===== src/rtl/instr_sequencer_if.sv =====
// ----------------------------------------------------------------------------
// instr_sequencer_if
// Sequencer <-> CPU handshake bundle.
//   master : the sequencer; drives run and the din word, watches CPU strobes.
//   slave  : the CPU; consumes run/din, drives ir_en, din_en, done, dout_en
//            and presents cpu_bus alongside dout_en.
// Signals:
//   run      CPU run enable
//   din      word presented to the CPU (mem[pc])
//   ir_en    CPU fetch strobe (current word consumed as an instruction)
//   din_en   CPU immediate strobe (current word consumed as MVI data)
//   done     CPU instruction-complete strobe
//   dout_en  CPU output strobe
//   cpu_bus  CPU bus value, valid while dout_en=1
// ----------------------------------------------------------------------------
interface instr_sequencer_if #(
    parameter int unsigned DW = 9
);
    logic          run;
    logic [DW-1:0] din;
    logic          ir_en;
    logic          din_en;
    logic          done;
    logic          dout_en;
    logic [DW-1:0] cpu_bus;

    modport master (
        output run,
        output din,
        input  ir_en,
        input  din_en,
        input  done,
        input  dout_en,
        input  cpu_bus
    );

    modport slave (
        input  run,
        input  din,
        output ir_en,
        output din_en,
        output done,
        output dout_en,
        output cpu_bus
    );
endinterface


===== src/rtl/instr_sequencer.sv =====
// ----------------------------------------------------------------------------
// instr_sequencer
// Program-side partner of the CPU control unit. Holds a DEPTH x 9-bit program,
// presents mem[pc] to the CPU, and advances pc on the CPU's fetch/immediate
// strobes. A word whose opcode field equals HALT_OP ends the program without
// ever being handed to the CPU. Output words written by the CPU are captured.
//
// Optional feature macro: SEQ_SINGLE_STEP_EN
//   Adds step_mode/step inputs and a PAUSE state: with step_mode=1 every
//   completed instruction parks the sequencer in PAUSE until a step pulse.
//
// Ports:
//   clk          system clock, rising edge
//   reset        asynchronous, active-high reset
//   load_en      program write strobe (honoured in IDLE and HALT only)
//   load_addr    program write address
//   load_data    program word
//   start        begin execution from address 0 (ignored while running)
//   step_mode    (SEQ_SINGLE_STEP_EN) pause after each completed instruction
//   step         (SEQ_SINGLE_STEP_EN) resume from PAUSE
//   cpu          handshake bundle (run, din, ir_en, din_en, done, dout_en,
//                cpu_bus); run and din are combinational
//   pc           current program address
//   busy         high in RUN (and PAUSE)
//   halted       high in HALT
//   out_valid    one-cycle pulse per captured output word
//   out_data     last captured output word
//   instr_count  completed instructions since start, saturating
// ----------------------------------------------------------------------------
module instr_sequencer #(
    parameter int unsigned DEPTH   = 32,
    parameter int unsigned AW      = 5,
    parameter logic [2:0]  HALT_OP = 3'b111
) (
    input  logic                 clk,
    input  logic                 reset,
    input  logic                 load_en,
    input  logic [AW-1:0]        load_addr,
    input  logic [8:0]           load_data,
    input  logic                 start,
`ifdef SEQ_SINGLE_STEP_EN
    input  logic                 step_mode,
    input  logic                 step,
`endif
    instr_sequencer_if.master    cpu,
    output logic [AW-1:0]        pc,
    output logic                 busy,
    output logic                 halted,
    output logic                 out_valid,
    output logic [8:0]           out_data,
    output logic [15:0]          instr_count
);

    localparam int unsigned WW = 9;
    localparam int unsigned CW = 16;

`ifdef SEQ_SINGLE_STEP_EN
    typedef enum logic [1:0] {
        S_IDLE  = 2'd0,
        S_RUN   = 2'd1,
        S_HALT  = 2'd2,
        S_PAUSE = 2'd3
    } state_t;
`else
    typedef enum logic [1:0] {
        S_IDLE = 2'd0,
        S_RUN  = 2'd1,
        S_HALT = 2'd2
    } state_t;
`endif

    state_t          state_q;
    state_t          state_d;
    logic [AW-1:0]   pc_d;
    logic [CW-1:0]   count_d;
    logic            mem_we;
    logic            run_c;
    logic            strobe_any;
    logic            halt_hit;
    logic [WW-1:0]   din_c;
    logic [WW-1:0]   mem [DEPTH];

    // Program store: write-only from the loader, no reset so a program
    // survives a mid-run reset.
    always_ff @(posedge clk) begin
        if (mem_we) begin
            mem[load_addr] <= load_data;
        end
    end

    assign din_c   = mem[pc];
    assign cpu.din = din_c;
    assign cpu.run = run_c;

    // Any CPU activity this cycle means the current word is still in use,
    // so a halt opcode is only acted on in a quiet cycle.
    assign strobe_any = cpu.ir_en | cpu.din_en | cpu.done | cpu.dout_en;
    assign halt_hit   = (state_q == S_RUN) && (din_c[8:6] == HALT_OP) && !strobe_any;

    // Next-state, pc/count update and combinational run.
    always_comb begin
        state_d = state_q;
        pc_d    = pc;
        count_d = instr_count;
        mem_we  = 1'b0;
        run_c   = 1'b0;

        case (state_q)
            S_IDLE, S_HALT: begin
                mem_we = load_en;
                if (start) begin
                    state_d = S_RUN;
                    pc_d    = '0;
                    count_d = '0;
                end
            end

            S_RUN: begin
                // run drops in the detection cycle so the CPU never fetches the halt word
                run_c = !halt_hit;
                if (halt_hit) begin
                    state_d = S_HALT;
                end else begin
                    // DEPTH == 2**AW, so the natural AW-bit rollover gives the wrap
                    if (cpu.ir_en || cpu.din_en) begin
                        pc_d = pc + AW'(1);
                    end
                    if (cpu.done && (instr_count != {CW{1'b1}})) begin
                        count_d = instr_count + CW'(1);
                    end
`ifdef SEQ_SINGLE_STEP_EN
                    if (step_mode && cpu.done) begin
                        state_d = S_PAUSE;
                    end
`endif
                end
            end

`ifdef SEQ_SINGLE_STEP_EN
            S_PAUSE: begin
                if (step) begin
                    state_d = S_RUN;
                end
            end
`endif

            default: begin
                state_d = S_IDLE;
            end
        endcase
    end

    // State and registered status/output capture.
    always_ff @(posedge clk or posedge reset) begin
        if (reset) begin
            state_q     <= S_IDLE;
            pc          <= '0;
            instr_count <= '0;
            busy        <= 1'b0;
            halted      <= 1'b0;
            out_valid   <= 1'b0;
            out_data    <= '0;
        end else begin
            state_q     <= state_d;
            pc          <= pc_d;
            instr_count <= count_d;
`ifdef SEQ_SINGLE_STEP_EN
            busy        <= (state_d == S_RUN) || (state_d == S_PAUSE);
`else
            busy        <= (state_d == S_RUN);
`endif
            halted      <= (state_d == S_HALT);
            out_valid   <= cpu.dout_en;
            if (cpu.dout_en) begin
                out_data <= cpu.cpu_bus;
            end
        end
    end

endmodule


===== src/flat_wrapper.sv =====
// flat-port wrapper written by rule: the top's interface ports become plain ports
module instr_sequencer_flat 
#(
    parameter int unsigned DEPTH   = 32,
    parameter int unsigned AW      = 5,
    parameter logic [2:0]  HALT_OP = 3'b111
)
  (clk, reset, load_en, load_addr, load_data, start, pc, busy, halted, out_valid, out_data, instr_count, cpu_run, cpu_din, cpu_ir_en, cpu_din_en, cpu_done, cpu_dout_en, cpu_cpu_bus);
  instr_sequencer_if cpu_i ();
  input  logic clk;
  input  logic reset;
  input  logic load_en;
  input  logic [AW-1:0] load_addr;
  input  logic [8:0] load_data;
  input  logic start;
  output logic [AW-1:0] pc;
  output logic busy;
  output logic halted;
  output logic out_valid;
  output logic [8:0] out_data;
  output logic [15:0] instr_count;
  output wire logic [$bits(cpu_i.run)-1:0] cpu_run;
  output wire logic [$bits(cpu_i.din)-1:0] cpu_din;
  input wire logic [$bits(cpu_i.ir_en)-1:0] cpu_ir_en;
  input wire logic [$bits(cpu_i.din_en)-1:0] cpu_din_en;
  input wire logic [$bits(cpu_i.done)-1:0] cpu_done;
  input wire logic [$bits(cpu_i.dout_en)-1:0] cpu_dout_en;
  input wire logic [$bits(cpu_i.cpu_bus)-1:0] cpu_cpu_bus;
  assign cpu_run = cpu_i.run;
  assign cpu_din = cpu_i.din;
  assign cpu_i.ir_en = cpu_ir_en;
  assign cpu_i.din_en = cpu_din_en;
  assign cpu_i.done = cpu_done;
  assign cpu_i.dout_en = cpu_dout_en;
  assign cpu_i.cpu_bus = cpu_cpu_bus;
  instr_sequencer #(.DEPTH(DEPTH), .AW(AW), .HALT_OP(HALT_OP)) u_core (.clk(clk), .reset(reset), .load_en(load_en), .load_addr(load_addr), .load_data(load_data), .start(start), .cpu(cpu_i), .pc(pc), .busy(busy), .halted(halted), .out_valid(out_valid), .out_data(out_data), .instr_count(instr_count));
endmodule

===== config.mk =====
export PLATFORM = asap7
export DESIGN_NAME = instr_sequencer_flat
export DESIGN_NICKNAME = d
export VERILOG_FILES = /design/src/rtl/instr_sequencer_if.sv /design/src/rtl/instr_sequencer.sv /design/src/flat_wrapper.sv
export SDC_FILE = /design/constraint.sdc
export NUM_CORES = 1
export LEC_CHECK = 0
export ABC_AREA = 1
export BUFFER_PORTS_ARGS = -buffer_cell BUFx2_ASAP7_75t_R
export CORE_AREA = 0.8 0.8 22.3 22.5
export CORNER = BC
export CTS_BUF_LIST = BUFx4_ASAP7_75t_R BUFx8_ASAP7_75t_R BUFx16f_ASAP7_75t_R
export DETAILED_ROUTE_END_ITERATION = 8
export DIE_AREA = 0 0 23.1 23.3
export PLACE_DENSITY = 0.72
export SLEW_MARGIN = 30
export SYNTH_ARGS = -nofsm -noshare
export SYNTH_HDL_FRONTEND = slang
export SYNTH_SLANG_ARGS = --single-unit

===== constraint.sdc =====
# times in ps, capacitances in fF
create_clock -name clk -period 550 [get_ports clk]
set_input_delay 82.5 -clock clk [delete_from_list [all_inputs] [get_ports clk]]
set_output_delay 82.5 -clock clk [all_outputs]
set_load 0.5 [all_outputs]

==> run_results.csv, run 1 <==
group,metric,value,unit
timing,fin_crit,522,ps
global_routing,m3_usage,23.1,%
clocking,cts_resized,0,
clocking,cts.sinks,321,
timing,fin_skew,6.66,ps
clocking,htree_levels,1,
worst_setup_path,crit_start,"u_core.pc[0]",
synthesis,synthMostInstantiatedCell,"NAND2x1",
global_routing,m2_usage,28.4,%
clocking,cts_setup_buffers,0,
drt,detail_route.wl_per_cell,2.35,um
global_routing,grt_pass1_wl,7810,um
global_routing,grtUsagem4,1.43,%
timing,grt_setup_unrepaired,"no",
drt,detail_route.vias_per_cell,7.71,
worst_setup_path,crit_required,468,ps
global_routing,grt_use_total,11.2,%
placement,io_buffers,73,
clocking,cts_buffers,18,
timing,setup_tns,0,ps
timing,holdWs,22.9,ps
drt,drcViolationCount,0,
drt,route.m4.wl,451,um
placement,dp_hpwl,3220,um
floorplan,initial_core_util,53.4,%
placement,place_congestion,0.570,
synthesis,synth_top_area_share,34.0,%
global_routing,grt_pass1_vias,14626,
timing,finalHoldViolCount,0,
clocking,cts_tree,"done",
synthesis,synth_area,247,sq um
timing,slew_viol_final,0,
timing,worst_pin_slew,276,ps
synthesis,yosysSeqAreaShare,39.0,%
finish,design_area,256,sq um
synthesis,synth_common_cells,"302 x NAND2x1, 288 x DFFHQNx1, 231 x NOR2x1, 209 x AO21x1, 207 x OA21x2",
min_path,min_path_type,"primary input to async pin",
synthesis,synth_ff_type,"DFFHQNx1",
pwr,power,0.00380,W
finish,drive_gt1_share,18.5,%
clocking,cts-root-buf,"BUFx8",
pwr,powerDensity,14800,mW/mm^2
synthesis,syn_avg_cell_area,0.126,sq um
timing,setup_violations,0,
global_routing,top_usage_layer,"M2",
clocking,cts-hold-fix-buffers,0,
clocking,clk_pin_slew,14,ps
worst_setup_path,crit_fanout,115,
global_routing,grt-ovfl-total,0,
worst_setup_path,path_class,"flop to primary output",
synthesis,synthTopCellsByArea,"DFFHQNx1 34%, NAND2x1 11%, OA21x2 8.5%",
run_status,outcome,"finished, final reports clean",
timing,slew_headroom,13.7,%
timing,fin_crit_sh,95.0,%
synthesis,ys_seq_elements,321,
drt,vias,16488,
flow_run,drv_cap,0,
pwr,leakage,151,nW
worst_setup_path,end_kind,"primary output",
floorplan,design.core.area,463,sq um
drt,wl_m2,2020,um
drt,drtAntennaViolNets,0,
finish,area_growth,3.71,%
drt,drt_iter0_drc,329,
pwr,irDropWorstVdd,0.00683,V
clocking,clk_latency,67,ps
placement,pre_cts_ws,141,ps
clocking,clockBufferDepth,3,
floorplan,ioPinCount,74,
synthesis,ys_types,29,
synthesis,yosys.area.top_type,"DFFHQNx1",
synthesis,synthArstFlopShare,10.3,%
placement,place_area,249,sq um
worst_setup_path,worstPathArrival,440,ps
finish,diodes,0,
synthesis,yosys_warnings,1,
finish,nNetsFinal,1998,
floorplan,fp.dieH,23.3,um
timing,fin_ws,27.7,ps
drt,dr.pass1.iters,4,
finish,n_fill_cell,2389,
worst_setup_path,reg2reg_from,"u_core.pc[0]",
worst_setup_path,start_kind,"flop",
floorplan,num_rows,80,
global_routing,grt_max_degree,116,
synthesis,synthCells,1964,
floorplan,die_w,23.1,um
timing,fmax,1.91,GHz
drt,wl,5030,um
drt,wl_m3,2480,um
floorplan,die_area,538,sq um
[cells by family after synthesis]
family | after synthesis | synth area share, %
buffers and inverters | 324 | 7.99
XOR/XNOR | 7 | 0.454
flip-flops | 321 | 39.0
other | 1 | 0.0177
AND/OR/NAND/NOR | 585 | 21.0
AO/OA/AOI/OAI | 726 | 31.5
[registers in the layout, indices dropped and copies added (netlist names)]
name	flops
u_core.out_valid	1
u_core.instr_count	16
u_core.halted	1
u_core.mem	288
u_core.pc	5
u_core.out_data	9
u_core.state_q	1
[per-stage QoR]
step                      cells  util [%]
after CTS                  2137      55.3
after global placement     2105      53.7
after floorplan            1996         -
after global routing       2139      55.4
after detailed placement   2105      53.7
final                      2139      55.4
[cell type report]
| cell class | count | area (sq um) | area share [%] |
|---|---|---|---|
| sequential | 321 | 96.5 | 37.6 |
| inverter | 184 | 8.21 | 3.20 |
| clock inverter | 7 | 0.481 | 0.188 |
| timing repair buffer | 91 | 7.30 | 2.85 |
| clock buffer | 25 | 6.85 | 2.67 |
| tap | 160 | 4.67 | 1.82 |
| tie | 33 | 1.44 | 0.563 |
| multi-input combinational | 1318 | 131 | 51.1 |
[per-layer routing]
layer  vias to the layer above  part of all wire [%]
M7                           -                     0
M6                           0                     0
M5                           0                   1.6
M4                          72                   9.0
M3                         785                    49
M2                        9272                    40
M1                        6359                     -
[layout by cell type, fill, tap and decap left out, drive strengths merged, types with 21 or more instances in the layout]
cell type,count
BUF,116
OA21,207
DFFASRHQN,33
AO21,209
NAND2,311
AND3,21
OAI21,107
AOI21,162
DFFHQN,288
TIEHI,33
NOR2,233
INV,191
AOI211,37
[power by group]
part	total (W)	switching, W	internal, W
Sequential	0.00127	0.000133	0.00114
Clock	0.000671	0.000317	0.000353
Combinational	0.00186	0.00110	0.000761
[worst max-delay path, stage by stage, from the launching register on]
cell and delay (ps):
DFFASRHQNx1 66, BUFx3 42, BUFx6f 38, AO21x1 49, AOI21x1 11, AOI211x1 11, AOI211x1 18, OAI21x1 13
NAND2x1 13, BUFx2 15
[worst paths after layout]
| kind | to | slack [ps] | depth (start not counted) |
|---|---|---|---|
| max | cpu_din[3] | 28 | 9 |
| min | u_core.instr_count[15] | 23 | 2 |
| max reg2reg | u_core.state_q[0] | 198 | 10 |
| min reg2reg | u_core.instr_count[10] | 39 | 1 |
| max in group asynchronous | u_core.out_data[0] | 457 | 4 |
| min in group clk | u_core.out_data[2] | 27 | 2 |
(Power assumes the default switching activity.)
==> run 2, diff against run 1 <==
--- a/config.mk
+++ b/config.mk
@@ -12,7 +12,7 @@
 export CTS_BUF_LIST = BUFx4_ASAP7_75t_R BUFx8_ASAP7_75t_R BUFx16f_ASAP7_75t_R
 export DETAILED_ROUTE_END_ITERATION = 8
 export DIE_AREA = 0 0 23.1 23.3
-export PLACE_DENSITY = 0.72
+export PLACE_DENSITY = 0.75
 export SLEW_MARGIN = 30
 export SYNTH_ARGS = -nofsm -noshare
 export SYNTH_HDL_FRONTEND = slang
==> constraint.sdc (replaced) <==
# times in ps, capacitances in fF
create_clock -name clk -period 420 [get_ports clk]
set_input_delay 63 -clock clk [delete_from_list [all_inputs] [get_ports clk]]
set_output_delay 63 -clock clk [all_outputs]
set_load 0.5 [all_outputs]
==> run_results.csv, run 2 (synthesized netlist as in run 1, its figures left out) <==
group,metric,value,unit
finish,drive_gt1_share,19.4,%
finish,multiInputGateArea,131,sq um
finish,layout_common_cells,"299 x NAND2x1, 288 x DFFHQNx1, 229 x NOR2x1",
pwr,power,0.00506,W
drt,wl,5130,um
finish,area_growth,5.23,%
timing,fin_skew,6.72,ps
global_routing,grt_pass1_vias,14780,
timing,slew_headroom,37.0,%
floorplan,ioPinCount,74,
worst_setup_path,end_kind,"primary output",
drt,route.m4.wl,518,um
timing,slew_viol_final,0,
drt,detail_route.vias_per_cell,7.77,
floorplan,initial_core_util,53.4,%
worst_setup_path,crit_family,"buffers and inverters",
min_path,hold_depth,2,
timing,fin_crit_sh,96.9,%
pwr,share_comb_of_total_power,51.0,%
pwr,powerDensity,19500,mW/mm^2
finish,nNetsFinal,2013,
min_path,min_path_type,"primary input to flop",
min_path,hold_start,"cpu_cpu_bus[2]",
min_path,holdPathEnd,"u_core.out_data[2]",
finish,diodes,0,
floorplan,die_area,538,sq um
worst_setup_path,worstPathArrival,344,ps
finish,largest_reg_flops,288,
finish,seq_area,96.5,sq um
flow_run,drv_cap,0,
clocking,cts-hold-fix-buffers,0,
placement,place_congestion,0.587,
drt,wl_m2,2010,um
pwr,internal_power,0.00299,W
worst_setup_path,crit_slowest_cell,"DFFASRHQNx1",
finish,top_regs,"u_core.mem x288, u_core.instr_count x16, u_core.out_data x9",
worst_setup_path,crit_chain,"BUFx24 -> BUFx24 -> BUFx16f -> NOR2x1 -> OAI21x1 -> AOI21x1 -> OAI21x1 -> INVx1 -> OAI21x1 -> AOI21x1 -> AOI21x1 -> BUFx2",
pwr,power.share.clock,16.5,%
timing,worst_pin_slew,202,ps
timing,fin_crit,407,ps
clocking,clk_latency,70,ps
finish,n_fill_cell,2319,
drt,wl_m3,2500,um
worst_setup_path,crit_required,357,ps
timing,fmax,2.46,GHz
worst_setup_path,path_class,"flop to primary output",
drt,drtAntennaViolNets,0,
pwr,irDropWorstVdd,0.0124,V
drt,dr.pass1.iters,4,
clocking,clk_pin_slew,14,ps
drt,drcViolationCount,0,
clocking,cts-root-buf,"BUFx8",
clocking,htree_levels,1,
timing,grt_setup_unrepaired,"no",
pwr,leakage,155,nW
worst_setup_path,start_kind,"flop",
worst_setup_path,r2r-end,"u_core.halted",
global_routing,grt_pass1_wl,7730,um
placement,io_buffers,73,
worst_setup_path,reg2reg_from,"u_core.pc[0]",
timing,setup_tns,0,ps
floorplan,die_w,23.1,um
drt,drt_iter0_drc,255,
placement,place_area,250,sq um
global_routing,grt-ovfl-total,0,
run_status,outcome,"finished, final reports clean",
drt,vias,16722,
global_routing,grt_use_total,11.1,%
placement,dp_hpwl,3180,um
worst_setup_path,cpPeakStageDelay,51,ps
timing,finalHoldViolCount,0,
worst_setup_path,r2r_slack,135,ps
finish,final_common_cell,"NAND2x1",
drt,detail_route.wl_per_cell,2.38,um
floorplan,design.core.area,463,sq um
worst_setup_path,path_buf_inv,5,
clocking,cts_tree,"done",
worst_setup_path,crit_fanout,60,
pwr,pwr-share-seq,32.5,%
clocking,clockBufferDepth,3,
floorplan,num_rows,80,
pwr,p_switching,0.00207,W
timing,setup_violations,0,
timing,holdWs,7.68,ps
clocking,cts.sinks,321,
finish,design_area,260,sq um
global_routing,grt_max_degree,225,
pwr,p_sw_share,40.8,%
finish,largest_register,"u_core.mem",
worst_setup_path,reg2regPathDepth,12,
clocking,cts_buffers,18,
floorplan,fp.dieH,23.3,um
## run 2: cell count changes in the layout (fill, tap and decap cells not counted)
cell	before	now
BUFx8	5	10
BUFx16f	18	21
BUFx24	0	3
BUFx6f	5	8
NAND2x1	302	299
NAND2x2	9	12
NOR2x1	231	229
NOR2x2	2	4
BUFx10	1	0
BUFx3	12	13
BUFx4	2	3
INVx6	1	0
## run 2: routing by layer
metal / GRT usage [%] / vias up / share of wire (%)
M7: 0 / - / 0
M5: 1.60 / 0 / 1.9
M3: 22.5 / 931 / 49
M2: 27.9 / 9331 / 39
M6: 0 / 0 / 0
M1: - / 6388 / -
M4: 1.71 / 72 / 10
## run 2: worst reg2reg max path, stage delays in order (launching register included)
cell         delay [ps]
DFFASRHQNx1          51
BUFx24               27
BUFx24               25
BUFx16f              61
NOR2x1               15
INVx1                10
AOI21x1              10
OAI21x1              11
AOI21x1              14
OAI21x1              10
NAND2x1              16
NAND2x1              11
OAI21x1              10
## run 2: area by class of cell
cell class	instances	share of cell area, %
clock buffers	25	2.49
clock inverters	6	0.140
inverters	184	3.16
multi-input cells	1318	50.4
flip-flops and latches	321	37.1
well taps	160	1.79
tie cells	33	0.555
repair buffers	106	4.32
## run 2: how the worst max path moves through the flow
stage,start,end,cells after the start
6_report,u_core.pc[0],cpu_run,12
5_1_grt,u_core.pc[0],cpu_run,12
4_1_cts,u_core.pc[0],cpu_run,10
3_5_place_dp,u_core.pc[0],cpu_run,10
3_3_place_gp,u_core.pc[0],cpu_run,10
2_1_floorplan,u_core.pc[0],cpu_din[4],10
## run 2: power groups by stage
| stage | combinational (W) | clock, W | sequential [W] |
|---|---|---|---|
| 2_1_floorplan | 0.00214 | 0 | 0.00166 |
| 3_3_place_gp | 0.00242 | 0 | 0.00168 |
| 3_5_place_dp | 0.00243 | 0 | 0.00168 |
| 4_1_cts | 0.00244 | 0.000842 | 0.00165 |
| 5_1_grt | 0.00269 | 0.000871 | 0.00165 |
| 6_report | 0.00258 | 0.000837 | 0.00164 |
## run 2: what timing repair did
| action | CTS | global route |
|---|---|---|
| setup buffers | 0 | 3 |
| gates resized for setup | 0 | 6 |
| setup endpoints to repair | 0 | 10 |
## run 2: stage by stage
step,std cells,util (%),setup slack [ps]
after detailed placement,2108,53.9,78.0
after global placement,2108,53.9,91.8
after CTS,2139,55.4,12.4
after floorplan,1996,-,169
final,2153,56.2,13.2
after global routing,2153,56.2,2.79
